$ cat config.mk
export PLATFORM = asap7
export DESIGN_NAME = ram16k_arbiter_flat
export DESIGN_NICKNAME = d
export VERILOG_FILES = /design/src/rtl/ram16k_arbiter_if.sv /design/src/rtl/ram16k_arbiter.sv /design/src/flat_wrapper.sv
export SDC_FILE = /design/constraint.sdc
export NUM_CORES = 1
export LEC_CHECK = 0
export ABC_CLOCK_PERIOD_IN_PS = 140
export BUFFER_PORTS_ARGS = -buffer_cell BUFx2_ASAP7_75t_R
export CORE_UTILIZATION = 42
export CORNER = BC
export CTS_BUF_LIST = BUFx2_ASAP7_75t_R BUFx4_ASAP7_75t_R BUFx8_ASAP7_75t_R
export DETAILED_ROUTE_END_ITERATION = 12
export GPL_ROUTABILITY_DRIVEN = 0
export GPL_TIMING_DRIVEN = 0
export PLACE_DENSITY = 0.9
export SYNTH_ARGS = -nofsm -noshare
export SYNTH_HDL_FRONTEND = slang
export SYNTH_SLANG_ARGS = --single-unit
$ cat constraint.sdc
# times in ps, capacitances in fF
create_clock -name clk -period 140 [get_ports clk]
set_input_delay 14 -clock clk [delete_from_list [all_inputs] [get_ports clk]]
set_output_delay 14 -clock clk [all_outputs]
set_load 0.5 [all_outputs]
$ cat src/rtl/ram16k_arbiter_if.sv
// Bus bundle between the two requesters, the RAM and the arbiter.
// The arbiter sits on the slave modport; the environment around it
// (CPU port, scanout port and the RAM itself) sits on the master modport.
`timescale 1ns/1ps
interface ram16k_arbiter_if;
  // Port A: CPU data, reads and writes
  logic        a_req;
  logic        a_we;
  logic [13:0] a_addr;
  logic [15:0] a_wdata;
  logic        a_gnt;
  logic        a_rvalid;
  logic [15:0] a_rdata;

  // Port B: screen scanout, reads only
  logic        b_req;
  logic [13:0] b_addr;
  logic        b_gnt;
  logic        b_rvalid;
  logic [15:0] b_rdata;

  // RAM side
  logic        ram_load;
  logic [13:0] ram_address;
  logic [15:0] ram_in_value;
  logic [15:0] ram_out;

  modport slave (
    input  a_req, a_we, a_addr, a_wdata,
    output a_gnt, a_rvalid, a_rdata,
    input  b_req, b_addr,
    output b_gnt, b_rvalid, b_rdata,
    output ram_load, ram_address, ram_in_value,
    input  ram_out
  );

  modport master (
    output a_req, a_we, a_addr, a_wdata,
    input  a_gnt, a_rvalid, a_rdata,
    output b_req, b_addr,
    input  b_gnt, b_rvalid, b_rdata,
    input  ram_load, ram_address, ram_in_value,
    output ram_out
  );
endinterface

$ cat src/rtl/ram16k_arbiter.sv
// Two-port arbiter and sequencer in front of the 16K x 16 data RAM.
// Port A (CPU) reads and writes, port B (scanout) only reads. One request is
// accepted per cycle into a command stage that drives the RAM directly; read
// responses come back two cycles after acceptance on the originating port.
// When nothing is accepted the RAM is parked in a read so it never writes.
`timescale 1ns/1ps
module ram16k_arbiter #(
  parameter int ARB_MODE = 0,  // 0 = round-robin, 1 = A priority with B escalation
  parameter int MAX_WAIT = 8   // ARB_MODE=1: B wins after this many lost cycles (1..255)
) (
  input  logic              clk,
  input  logic              rst_n,
  ram16k_arbiter_if.slave   bus
);

  localparam int DATA_W = 16;
  localparam int ADDR_W = 14;
  localparam int WAIT_W = 8;

  typedef enum logic {
    PORT_A = 1'b0,
    PORT_B = 1'b1
  } port_e;

  // Saturating increment for the B starvation counter.
  function automatic logic [WAIT_W-1:0] sat_inc(input logic [WAIT_W-1:0] v);
    if (v == {WAIT_W{1'b1}}) begin
      return v;
    end
    return v + {{(WAIT_W-1){1'b0}}, 1'b1};
  endfunction

  // Arbitration state
  port_e              last_win;
  logic [WAIT_W-1:0]  wait_cnt;

  // Arbitration decisions (combinational)
  logic               conflict;
  logic               b_escalate;
  logic               a_gnt_c;
  logic               b_gnt_c;

  // Command stage
  logic               vld_p0;
  port_e              port_p0;
  logic               we_p0;
  logic [ADDR_W-1:0]  addr_p0;
  logic [DATA_W-1:0]  wdata_p0;

  // Response stage
  logic               vld_p1;
  port_e              port_p1;

  assign conflict   = bus.a_req & bus.b_req;
  assign b_escalate = (int'(wait_cnt) >= MAX_WAIT);

  // Pick at most one requester; nothing is granted while reset is asserted.
  always_comb begin
    a_gnt_c = 1'b0;
    b_gnt_c = 1'b0;
    if (rst_n) begin
      if (conflict) begin
        if (ARB_MODE == 0) begin
          a_gnt_c = (last_win == PORT_B);
        end else begin
          a_gnt_c = ~b_escalate;
        end
        b_gnt_c = ~a_gnt_c;
      end else begin
        a_gnt_c = bus.a_req;
        b_gnt_c = bus.b_req;
      end
    end
  end

  // Remember who won the most recent conflict for round-robin fairness.
  always_ff @(posedge clk or negedge rst_n) begin
    if (!rst_n) begin
      last_win <= PORT_B;
    end else if (conflict) begin
      last_win <= a_gnt_c ? PORT_A : PORT_B;
    end
  end

  // Count consecutive cycles that B waits; cleared when B is accepted.
  always_ff @(posedge clk or negedge rst_n) begin
    if (!rst_n) begin
      wait_cnt <= '0;
    end else if (bus.b_req && b_gnt_c) begin
      wait_cnt <= '0;
    end else if (bus.b_req) begin
      wait_cnt <= sat_inc(wait_cnt);
    end
  end

  // ---- stage p0: command register, accepted request drives the RAM ----
  // Capture the accepted request; address and write data hold when idle.
  always_ff @(posedge clk or negedge rst_n) begin
    if (!rst_n) begin
      vld_p0   <= 1'b0;
      we_p0    <= 1'b0;
      port_p0  <= PORT_A;
      addr_p0  <= '0;
      wdata_p0 <= '0;
    end else begin
      vld_p0 <= a_gnt_c | b_gnt_c;
      we_p0  <= a_gnt_c & bus.a_we;
      if (a_gnt_c) begin
        port_p0  <= PORT_A;
        addr_p0  <= bus.a_addr;
        wdata_p0 <= bus.a_wdata;
      end else if (b_gnt_c) begin
        port_p0  <= PORT_B;
        addr_p0  <= bus.b_addr;
      end
    end
  end

  // ---- stage p1: response register, RAM output is valid alongside it ----
  // Only reads produce a response; writes retire silently at the RAM.
  always_ff @(posedge clk or negedge rst_n) begin
    if (!rst_n) begin
      vld_p1  <= 1'b0;
      port_p1 <= PORT_A;
    end else begin
      vld_p1  <= vld_p0 & ~we_p0;
      port_p1 <= port_p0;
    end
  end

  assign bus.a_gnt        = a_gnt_c;
  assign bus.b_gnt        = b_gnt_c;

  assign bus.ram_load     = ~(vld_p0 & we_p0);
  assign bus.ram_address  = addr_p0;
  assign bus.ram_in_value = wdata_p0;

  assign bus.a_rvalid     = vld_p1 & (port_p1 == PORT_A);
  assign bus.b_rvalid     = vld_p1 & (port_p1 == PORT_B);
  assign bus.a_rdata      = bus.ram_out;
  assign bus.b_rdata      = bus.ram_out;

endmodule

$ cat src/flat_wrapper.sv
// flat-port wrapper written by rule: the top's interface ports become plain ports
module ram16k_arbiter_flat 
#(
  parameter int ARB_MODE = 0,                                                      
  parameter int MAX_WAIT = 8                                                             
)
  (clk, rst_n, bus_a_req, bus_a_we, bus_a_addr, bus_a_wdata, bus_a_gnt, bus_a_rvalid, bus_a_rdata, bus_b_req, bus_b_addr, bus_b_gnt, bus_b_rvalid, bus_b_rdata, bus_ram_load, bus_ram_address, bus_ram_in_value, bus_ram_out);
  ram16k_arbiter_if bus_i ();
  input  logic clk;
  input  logic rst_n;
  input wire logic [$bits(bus_i.a_req)-1:0] bus_a_req;
  input wire logic [$bits(bus_i.a_we)-1:0] bus_a_we;
  input wire logic [$bits(bus_i.a_addr)-1:0] bus_a_addr;
  input wire logic [$bits(bus_i.a_wdata)-1:0] bus_a_wdata;
  output wire logic [$bits(bus_i.a_gnt)-1:0] bus_a_gnt;
  output wire logic [$bits(bus_i.a_rvalid)-1:0] bus_a_rvalid;
  output wire logic [$bits(bus_i.a_rdata)-1:0] bus_a_rdata;
  input wire logic [$bits(bus_i.b_req)-1:0] bus_b_req;
  input wire logic [$bits(bus_i.b_addr)-1:0] bus_b_addr;
  output wire logic [$bits(bus_i.b_gnt)-1:0] bus_b_gnt;
  output wire logic [$bits(bus_i.b_rvalid)-1:0] bus_b_rvalid;
  output wire logic [$bits(bus_i.b_rdata)-1:0] bus_b_rdata;
  output wire logic [$bits(bus_i.ram_load)-1:0] bus_ram_load;
  output wire logic [$bits(bus_i.ram_address)-1:0] bus_ram_address;
  output wire logic [$bits(bus_i.ram_in_value)-1:0] bus_ram_in_value;
  input wire logic [$bits(bus_i.ram_out)-1:0] bus_ram_out;
  assign bus_i.a_req = bus_a_req;
  assign bus_i.a_we = bus_a_we;
  assign bus_i.a_addr = bus_a_addr;
  assign bus_i.a_wdata = bus_a_wdata;
  assign bus_a_gnt = bus_i.a_gnt;
  assign bus_a_rvalid = bus_i.a_rvalid;
  assign bus_a_rdata = bus_i.a_rdata;
  assign bus_i.b_req = bus_b_req;
  assign bus_i.b_addr = bus_b_addr;
  assign bus_b_gnt = bus_i.b_gnt;
  assign bus_b_rvalid = bus_i.b_rvalid;
  assign bus_b_rdata = bus_i.b_rdata;
  assign bus_ram_load = bus_i.ram_load;
  assign bus_ram_address = bus_i.ram_address;
  assign bus_ram_in_value = bus_i.ram_in_value;
  assign bus_i.ram_out = bus_ram_out;
  ram16k_arbiter #(.ARB_MODE(ARB_MODE), .MAX_WAIT(MAX_WAIT)) u_core (.clk(clk), .rst_n(rst_n), .bus(bus_i));
endmodule
; After elaboration in Yosys (flattened, before gate mapping)
; Index checks and enable logic that the tools add are counted.
[classes]
n_mux = 9
bitwise = 11
n_reduce_logical = 1
[ops]
columns = op, n
row1 = $mux W14, 2
row2 = $mux W1, 7
row3 = $and A1 B1 Y1, 6
row4 = $not A1 Y1, 4
row5 = $reduce_bool A2 Y1, 1
row6 = $or A1 B1 Y1, 1
[totals]
regBits = 36
inputBits = 65
out_inout_bits = 67
elab_cells = 29

; Depth between registers and ports, before layout
; Gate-level depths: netlist of the first run.
[depth]
ltp_word = 5
depth_mapped = 6
mapped_depth_nobuf = 4

; Worst setup path before layout of the first run
; OpenSTA, ideal clock, no wires.
[synth_timing]
kind = register -> register
startpoint = register u_core.last_win
endpoint = register u_core.addr_p0[2], in the netlist u_core.bus.ram_address[2]
setup_time_ps = 14.8
arrival_time_ps = 136.3
required_ps = 125.2
path_slack_ps = -11.1
path_stages_with_launch = 6
n_path_buf = 1
period_less_slack_ps = 151.1
cell_sequence = DFFASRHQNx1 > NAND2x2 > NAND2x2 > INVx4 > BUFx6f > OA211x2
[synth_between]
word_cells_on_any_way = 7
classes_between = mux (5) / bitwise (1) / reduce/logical (1)
[synth_rtl]
columns = element, line_no
row1 = from (decl), ram16k_arbiter.sv:34  ; port_e last_win;
row2 = from (signal assigned), ram16k_arbiter.sv:81  ; last_win <= a_gnt_c ? PORT_A : PORT_B;
row3 = $mux W1 (*), ram16k_arbiter.sv:62  ; if (conflict) begin
row4 = $mux W1 (*), ram16k_arbiter.sv:61  ; if (rst_n) begin
row5 = net bus_a_gnt, flat_wrapper.sv:15  ; output wire logic [$bits(bus_i.a_gnt)-1:0] bus_a_gnt;
row6 = $mux W14 or $reduce_bool A2 Y1 (tied branches), --
row7 = to (signal assigned), ram16k_arbiter.sv:110  ; addr_p0 <= bus.a_addr;
row8 = to (signal assigned), ram16k_arbiter.sv:114  ; addr_p0 <= bus.b_addr;
row9 = to (decl), ram16k_arbiter.sv:47  ; logic [ADDR_W-1:0] addr_p0;
; The timed path passes the listed nets; every way through them passes the cells marked *.
; A chain may end at the register's enable or synchronous reset.

; Final worst setup path of the first run
[layout_timing]
startpoint = register u_core.last_win
endpoint = register u_core.addr_p0[6], in the netlist u_core.bus.ram_address[6]
[layout_between]
elab_chain_cells = 4
word_cells_on_any_way = 7
classes_between = mux (5) / bitwise (1) / reduce/logical (1)
[layout_lines]
columns = element, line_no
row1 = $not A1 Y1, ram16k_arbiter.sv:68  ; b_gnt_c = ~a_gnt_c;
row2 = $mux W1, ram16k_arbiter.sv:62
row3 = $mux W1, ram16k_arbiter.sv:61
row4 = $reduce_bool A2 Y1 (no source line), --
; Parallel ways exist; a longest one is shown, timed or not.

==> flow_summary.toml, run 1 <==
[grt]
grt_overflow = 0
grt_max_degree = 37
grt_pass1_vias = 2627
grt_pass1_wl_um = 1149
gr-usage-all-layers = 0.08426

[timing]
fin_ws_ps = -22.61
relSlewSlack = 0.6013
rsz0062_at_grt = "true"
skew_ps = 3.072
hold_violations = 0
timing.final.crit_period_ps = 162.6
timing.final.crit_share = 1.161
fmaxAchievable_mhz = 6150
setup_viol = 33
hold_ws_ps = 2.964
fin_setup_tns_ps = -517.9
finalMaxSlewViolations = 0
tightest_slew_ps = 127.6

[detailed_routing]
viasPerCell = 5.725
drc_errors = 0
vias = 2725
drt_wl_total_um = 745
route.detailed.wl_per_inst_um = 1.565
dr.first_iter.drc_count = 24
postRouteAntennaNets = 0
dr.pass1.iters = 4

[worst_setup_path]
cp_cell_sequence = "BUFx3 > BUFx3 > AND2x4 > BUFx6f > OR3x1 > OA211x2"
worst_path_max_delay_cell = "DFFASRHQNx1"
path_common_cell = "BUFx3"
crit_fanout = 5
endpoint_kind = "flip-flop"
r2r_start = "u_core.last_win$_DFFE_PN1P_"
r2r_setup_slack_ps = -23
rr_worst_depth = 6
worstPathArrival_ps = 198
required_ps = 175
worstSetupStartpointType = "flip-flop"
cp-endpoint = "u_core.bus.ram_address[6]$_DFFE_PN0P_"
timing.rr.end = "u_core.bus.ram_address[6]$_DFFE_PN0P_"
setup.worst_path.start = "u_core.last_win$_DFFE_PN1P_"
path_class = "reg2reg"
max_stage_delay_ps = 53

[cells_and_area]
diodes = 0
layout-drive-gt1-share = 0.5433
nets = 480
finalNonFillerCells = 476
area_delta_synth_final_pct = 54.51
final_area_um2 = 44.76
nFillCells = 369

[clock_network]
clkSinkCount = 36
ctsLongestPathBuffers = 2
clk_latency_ps = 38
h-tree-depth = 2
numCtsBuffers = 5
clock-root-buffer = "BUFx2"
clkTransAtPathRegs_ps = 26
cts_tree = "built"

[synth]
ys_dominant_reg_cell = "DFFASRHQNx1"
synthTopCellsByCount = "BUFx2 (39), INVx1 (37), DFFASRHQNx1 (36), OR3x1 (29)"
mappedNetlistArea_um2 = 28.97
synth_top_area_frac = 0.4711
synth-simple-area-share = 0.2250
synth_top_cell_by_area = "DFFASRHQNx1"
avgSynthCellArea_um2 = 0.1288
yosys.area_share.adder = 0
synthTopCellsByArea = "DFFASRHQNx1 (47%), BUFx2 (9.8%), OR3x1 (8.8%)"
synth_comb_area_leader = "simple AND/OR/NAND/NOR gates"
yosys_warnings = 1
synth-seq-cells = 36
yosys.cell_count.top_type = "BUFx2"
synth_cell_types = 23
ys_seq_area_frac = 0.4711
synthCells = 225
synth_compound_area_frac = 0.1203
synth_xor_area_frac = 0
synth_async_sr_flop_share = 1.000

[placed_design]
dpl_cell_area_um2 = 40.55
hpwl_um = 566.1
numPlacedInstances = 433
portBuffers = 113

[flow_run]
max_cap_violations = 0

[die]
die_height_um = 10.31
die_w_um = 10.31
fp-row-count = 30
core-area_um2 = 66.92
start_util = 0.4329
dieArea_um2 = 106.2
io_pins = 132

[pwr]
peakVddDrop_uv = 5311
power_density_nw_per_um2 = 23230
p_leak_uw = 0.02397

[status]
run_status = "finished, violations left"
violations = "setup timing"

[worst_hold_path]
min_from = "bus_a_wdata[2]"
hp-class = "in2reg"
==> placed cells by master, fill, tap and decap left out, drive strengths merged <==
master / instances
AO21: 16
AND4: 1
BUF: 199
AND3: 16
AND2: 4
AOI21: 1
NAND2: 17
OAI21: 1
OR3: 29
DFFASRHQN: 36
TIEHI: 36
OA21: 1
OR2: 1
OA211: 15
INV: 40
NOR2: 3
==> flip-flops by register name, indices dropped and copies added, names as in the netlist <==
name                     count
u_core.last_win              1
u_core.bus.ram_in_value     16
u_core.bus.ram_address      14
u_core.vld_p1                1
u_core.we_p0                 1
u_core.port_p1               1
u_core.port_p0               1
u_core.vld_p0                1
==> routing by layer <==
metal  GRT usage  up-vias  routed length [um]
M1             -     1030                   -
M2        0.1445     1326                 214
M3        0.1695      250                 356
M4       0.02545      119                  70
M5       0.07671        0                 103
M6             0        0                   0
M7             0        -                   0
==> per-stage QoR <==
| stage | power [uW] | worst slack [ps] | utilization |
|---|---|---|---|
| CTS | 1025 | -21.68 | 0.6521 |
| floorplan | 640.5 | -7.022 | - |
| global placement | 778.3 | -63.22 | 0.6059 |
| detailed placement | 783.8 | -65.22 | 0.6059 |
| finish | 1040 | -22.61 | 0.6688 |
| global route | 1075 | -27.04 | 0.6688 |
==> power breakdown <==
part / leakage [uW] / switching (uW) / internal (uW)
sequential: 0.00422 / 31.2 / 399
combinational: 0.0193 / 158 / 236
clock: 0.000435 / 130 / 85.0
total: 0.0240 / 320 / 720
==> final cells by class <==
type / instances / area [um^2] / area share
Clock buffer: 6 / 0.5395 / 0.01205
Clock inverter: 2 / 0.1166 / 0.002606
Sequential cell: 36 / 13.65 / 0.3049
Tap cell: 60 / 1.750 / 0.03909
Buffer: 44 / 3.820 / 0.08534
Multi-Input combinational cell: 105 / 10.00 / 0.2235
Tie cell: 36 / 1.575 / 0.03518
Inverter: 38 / 1.706 / 0.03811
Timing Repair Buffer: 149 / 11.61 / 0.2593
==> worst max-delay path: cells and delay by family, from the launching register on <==
kind,cells,cell delay [ps]
compound gates,1,25
buf+inv,3,46
flops,1,53
simple gates,2,35
==> how the worst min path moves through the flow <==
stage / endpoint / slack [ps] / depth (start not counted)
floorplan: u_core.last_win$_DFFE_PN1P_ / -12 / 0
global placement: u_core.we_p0$_DFF_PN0_ / 26 / 2
detailed placement: u_core.we_p0$_DFF_PN0_ / 26 / 2
CTS: u_core.last_win$_DFFE_PN1P_ / 0.06 / 4
global route: u_core.bus.ram_in_value[2]$_DFFE_PN0P_ / 0.1 / 3
finish: u_core.bus.ram_in_value[2]$_DFFE_PN0P_ / 3 / 3
==> kinds of logic (layout without fill, tap and decap cells) <==
| kind of cell | Yosys count | count (layout) |
|---|---|---|
| AOI/OAI and AO/OA | 34 | 34 |
| other | 1 | 36 |
| and+or+nand+nor | 71 | 71 |
| DFF | 36 | 36 |
| buffers and inverters | 83 | 239 |
==> timing repair <==
item	in CTS	in global routing
setup endpoints to repair	28	28
resized for setup	13	14
hold buffers	21	1
setup buffers	7	4
pin swaps	3	18
endpoints found under the hold margin	53	4
cloned	1	2
Power figures use the tool's default switching activity.
==> inputs of run 2 (changes only) <==
--- a/config.mk
+++ b/config.mk
@@ -6,7 +6,7 @@
 export NUM_CORES = 1
 export LEC_CHECK = 0
 export ABC_CLOCK_PERIOD_IN_PS = 140
-export BUFFER_PORTS_ARGS = -buffer_cell BUFx2_ASAP7_75t_R
+export BUFFER_PORTS_ARGS = -buffer_cell BUFx3_ASAP7_75t_R
 export CORE_UTILIZATION = 42
 export CORNER = BC
 export CTS_BUF_LIST = BUFx2_ASAP7_75t_R BUFx4_ASAP7_75t_R BUFx8_ASAP7_75t_R
==> flow_summary.toml, run 2 (synthesized netlist as in run 1, its figures left out) <==
[detailed_routing]
postRouteAntennaNets = 0
drc_errors = 0
dr.pass1.iters = 3
viasPerCell = 5.562
vias = 2603
dr.first_iter.drc_count = 87
drt_wl_total_um = 716
route.detailed.wl_per_inst_um = 1.530

[worst_setup_path]
cp_cell_sequence = "BUFx3 > BUFx6f > AND2x4 > BUFx6f > OR3x1 > OA211x2"
worstPathArrival_ps = 197
required_ps = 173
worst_path_max_delay_cell = "DFFASRHQNx1"
path_common_cell = "BUFx6f"
worstSetupStartpointType = "flip-flop"
crit_fanout = 5
max_stage_delay_ps = 53
endpoint_kind = "flip-flop"
path_class = "reg2reg"

[status]
run_status = "finished, violations left"
violations = "hold timing, setup timing"

[pwr]
p_seq_frac = 0.419
p_leak_uw = 0.02469
p_total_uw = 1027
p_sw_uw = 308.2
intPower_uw = 719.2
combPwrFrac = 0.406
power_frac_clock = 0.175
switching_share = 0.2999
peakVddDrop_uv = 5305
power_density_nw_per_um2 = 22730

[timing]
hold_ws_ps = -3.457
setup_viol = 27
skew_ps = 4.231
fin_ws_ps = -24.47
tightest_slew_ps = 138.3
finalMaxSlewViolations = 0
hold_violations = 5
fmaxAchievable_mhz = 6080
timing.final.crit_share = 1.175
timing.final.crit_period_ps = 164.5
rsz0062_at_grt = "true"
relSlewSlack = 0.5679

[die]
start_util = 0.4329
die_w_um = 10.31
fp-row-count = 30
dieArea_um2 = 106.2
core-area_um2 = 66.92
die_height_um = 10.31
io_pins = 132

[cells_and_area]
final_cell_mix = "BUFx3 (116), BUFx2 (63), INVx1 (37)"
nets = 473
final_area_um2 = 45.20
final_common_cell = "BUFx3"
area_delta_synth_final_pct = 56.02
layout-drive-gt1-share = 0.5343
diodes = 0
largest_register_ffs = 16

[clock_network]
numCtsBuffers = 5
clk_latency_ps = 38
h-tree-depth = 2
cts_tree = "built"
clkTransAtPathRegs_ps = 25
ctsLongestPathBuffers = 2
clock-root-buffer = "BUFx2"
clkSinkCount = 36

[grt]
grt_overflow = 0
grt_max_degree = 37
gr-usage-all-layers = 0.08293
grt_pass1_vias = 2635
grt_pass1_wl_um = 1143

[flow_run]
max_cap_violations = 0

[placed_design]
dpl_cell_area_um2 = 42.19
pre_cts_slack_ps = -45.11
portBuffers = 113
hpwl_um = 560.5

[worst_hold_path]
hp-class = "in2async"
-- run 2: worst paths after layout --
kind / from / end / slack [ps] / cells past startpoint
setup / recovery: u_core.last_win$_DFFE_PN1P_ / u_core.bus.ram_address[4]$_DFFE_PN0P_ / -24 / 6
hold / removal: rst_n / u_core.bus.ram_address[5]$_DFFE_PN0P_ / -3 / 2
setup reg to reg: u_core.last_win$_DFFE_PN1P_ / u_core.bus.ram_address[4]$_DFFE_PN0P_ / -24 / 6
hold reg to reg: u_core.port_p0$_DFFE_PN0P_ / u_core.port_p1$_DFF_PN0_ / 33 / 1
max in group asynchronous: rst_n / u_core.last_win$_DFFE_PN1P_ / 95 / 2
min in group clk: bus_b_req / u_core.last_win$_DFFE_PN1P_ / 2 / 4
-- run 2: power by group through the flow --
stage	clock network [uW]	logic (uW)	registers (uW)
6_report	180	417	431
5_1_grt	192	436	434
4_1_cts	182	418	431
3_5_place_dp	0	383	442
3_3_place_gp	0	380	441
2_1_floorplan	0	202	438
-- run 2: metal layers --
layer | GRT usage | up-vias | wire length, um
M6 | 0 | 0 | 0
M2 | 0.1410 | 1258 | 214
M5 | 0.07165 | 0 | 100
M3 | 0.1652 | 225 | 339
M4 | 0.03219 | 105 | 61
M7 | 0 | - | 0
M1 | - | 1015 | -
-- run 2: metrics by stage --
stage	util	setup TNS [ps]	std cells
final	0.6754	-439.3	468
after global placement	0.6305	-1216	433
after detailed placement	0.6305	-1220	433
after CTS	0.6745	-428.8	468
after floorplan	-	-124.2	260
after global routing	0.6754	-548.4	468
-- run 2: area by class of cell --
cell class,count,area [um^2]
fill,387,21.72
sequential,36,13.65
timing repair buffer,142,12.38
multi-input combinational,105,10.00
buffer,44,3.645
tap,60,1.750
inverter,38,1.706
tie,36,1.575
clock buffer,6,0.4374
clock inverter,1,0.05832
-- run 2: critical path: cells and delay by family (launching register included) --
family / cells / cell delay [ps]
buffers and inverters: 3 / 45
DFF: 1 / 53
and+or+nand+nor: 2 / 34
AOI/OAI and AO/OA: 1 / 25
-- run 2: timing repair --
item,CTS,global route
pin swaps,13,11
setup buffers,7,0
endpoints found under the setup margin,28,28
gates cloned,1,0
resized for setup,11,2
hold buffers,21,0
endpoints found under the hold margin,53,0
==> inputs of run 3 (changes only) <==
--- a/config.mk
+++ b/config.mk
@@ -7,13 +7,12 @@
 export LEC_CHECK = 0
 export ABC_CLOCK_PERIOD_IN_PS = 140
 export BUFFER_PORTS_ARGS = -buffer_cell BUFx3_ASAP7_75t_R
-export CORE_UTILIZATION = 42
+export CORE_UTILIZATION = 41
 export CORNER = BC
-export CTS_BUF_LIST = BUFx2_ASAP7_75t_R BUFx4_ASAP7_75t_R BUFx8_ASAP7_75t_R
 export DETAILED_ROUTE_END_ITERATION = 12
 export GPL_ROUTABILITY_DRIVEN = 0
 export GPL_TIMING_DRIVEN = 0
-export PLACE_DENSITY = 0.9
+export PLACE_DENSITY = 0.89
 export SYNTH_ARGS = -nofsm -noshare
 export SYNTH_HDL_FRONTEND = slang
 export SYNTH_SLANG_ARGS = --single-unit
==> constraint.sdc (replaced) <==
# times in ps, capacitances in fF
create_clock -name clk -period 140 [get_ports clk]
set_input_delay 21 -clock clk [delete_from_list [all_inputs] [get_ports clk]]
set_output_delay 21 -clock clk [all_outputs]
set_load 0.5 [all_outputs]
==> flow_summary.toml, run 3 (synthesized netlist as in run 1, its figures left out) <==
[status]
run_status = "finished, violations left"
violations = "setup timing"

[cells_and_area]
area_delta_synth_final_pct = 56.22
largest_register_ffs = 16
final_area_um2 = 45.26
finalNonFillerCells = 464
layout-drive-gt1-share = 0.5297
nets = 468
diodes = 0
final_cell_mix = "BUFx3 (117), BUFx2 (57), INVx1 (37)"
final_common_cell = "BUFx3"

[worst_setup_path]
worstSetupStartpointType = "flip-flop"
required_ps = 119
crit_fanout = 2
worstPathArrival_ps = 146
rr_worst_depth = 6
r2r_start = "u_core.last_win$_DFFE_PN1P_"
r2r_setup_slack_ps = -24
timing.rr.end = "u_core.bus.ram_address[7]$_DFFE_PN0P_"
endpoint_kind = "output pin"
path_class = "reg2out"

[detailed_routing]
drc_errors = 0
wl_m4_um = 86
route.detailed.wl_per_inst_um = 1.599
vias = 2603
dr.pass1.iters = 3
m2_length_um = 213
viasPerCell = 5.610
wl_m3_um = 360
dr.first_iter.drc_count = 21
drt_wl_total_um = 742
postRouteAntennaNets = 0

[grt]
grt_pass1_vias = 2561
gr-usage-all-layers = 0.08118
grt_pass1_wl_um = 1140
grt_max_degree = 37
grt_overflow = 0

[placed_design]
numPlacedInstances = 433
pre_cts_slack_ps = -52.44
hpwl_um = 575
portBuffers = 113
dpl_cell_area_um2 = 42.19

[worst_hold_path]
whs_path_depth = 3
hold_path_end = "u_core.bus.ram_in_value[8]$_DFFE_PN0P_"
hp-class = "in2reg"
min_from = "bus_a_wdata[8]"

[timing]
relSlewSlack = 0.6235
hold_violations = 0
finalMaxSlewViolations = 0
timing.final.crit_share = 1.192
timing.final.crit_period_ps = 166.9
tightest_slew_ps = 120.5
rsz0062_at_grt = "true"
hold_ws_ps = 1.785
fin_ws_ps = -26.88
skew_ps = 2.476
setup_viol = 32
fmaxAchievable_mhz = 5992

[die]
dieArea_um2 = 108.3
io_pins = 132
die_w_um = 10.41
start_util = 0.4273
core-area_um2 = 67.80
die_height_um = 10.41
fp-row-count = 30

[flow_run]
max_cap_violations = 0

[pwr]
peakVddDrop_uv = 5783
p_total_uw = 1068
p_leak_uw = 0.02515
power_density_nw_per_um2 = 23590

[clock_network]
clock-root-buffer = "BUFx2"
h-tree-depth = 2
cts_tree = "built"
ctsLongestPathBuffers = 2
clk_latency_ps = 37
numCtsBuffers = 5
clkTransAtPathRegs_ps = 22
clkSinkCount = 36
run 3: metal layers:
metal | up-vias | GRT usage | share of wire
M1 | 1006 | - | -
M2 | 1273 | 0.1461 | 0.29
M3 | 234 | 0.1631 | 0.49
M4 | 90 | 0.03474 | 0.12
M5 | 0 | 0.05688 | 0.11
M6 | 0 | 0 | 0
M7 | - | 0 | 0
run 3: how the worst max path moves through the flow:
stage                                           start                                     to  slack [ps]
after floorplan           u_core.last_win$_DFFE_PN1P_  u_core.bus.ram_address[2]$_DFFE_PN0P_          -7
after global placement                          rst_n                              bus_a_gnt         -51
after detailed placement                        rst_n                              bus_a_gnt         -52
after CTS                 u_core.last_win$_DFFE_PN1P_                              bus_a_gnt         -26
after global routing      u_core.last_win$_DFFE_PN1P_                              bus_b_gnt         -33
final                     u_core.last_win$_DFFE_PN1P_                              bus_b_gnt         -27
run 3: timing repair:
| action | CTS | global route |
|---|---|---|
| cloned | 1 | 1 |
| resized for setup | 11 | 8 |
| setup buffers | 7 | 3 |
| pin swaps | 19 | 33 |
| hold buffers | 6 | 8 |
| hold endpoints to repair | 40 | 8 |
| endpoints found under the setup margin | 29 | 32 |
run 3: cell type report:
type,instances,area (um^2)
Buffer,43,3.558
Clock buffer,8,0.6853
Fill cell,372,22.54
Inverter,38,1.706
Multi-Input combinational cell,105,10.00
Sequential cell,36,13.65
Tap cell,60,1.750
Tie cell,36,1.575
Timing Repair Buffer,138,12.33
run 3: where the power goes:
group          internal (uW)  leakage [uW]  switching [uW]  total (uW)
sequential               399       0.00422            32.2         431
combinational            261        0.0205             157         418
clock                   98.2      0.000457             120         218
run 3: worst max-delay path, stage by stage (launching register included):
cell	delay, ps
DFFASRHQNx1	52
BUFx3	20
OA211x2	23
BUFx3	14
run 3: through the flow:
| step | TNS, ps | utilization |
|---|---|---|
| finish | -418.3 | 0.6675 |
| global route | -519.1 | 0.6675 |
| CTS | -324.9 | 0.6520 |
| detailed placement | -1472 | 0.6224 |
| global placement | -1434 | 0.6224 |
| floorplan | -124.2 | - |
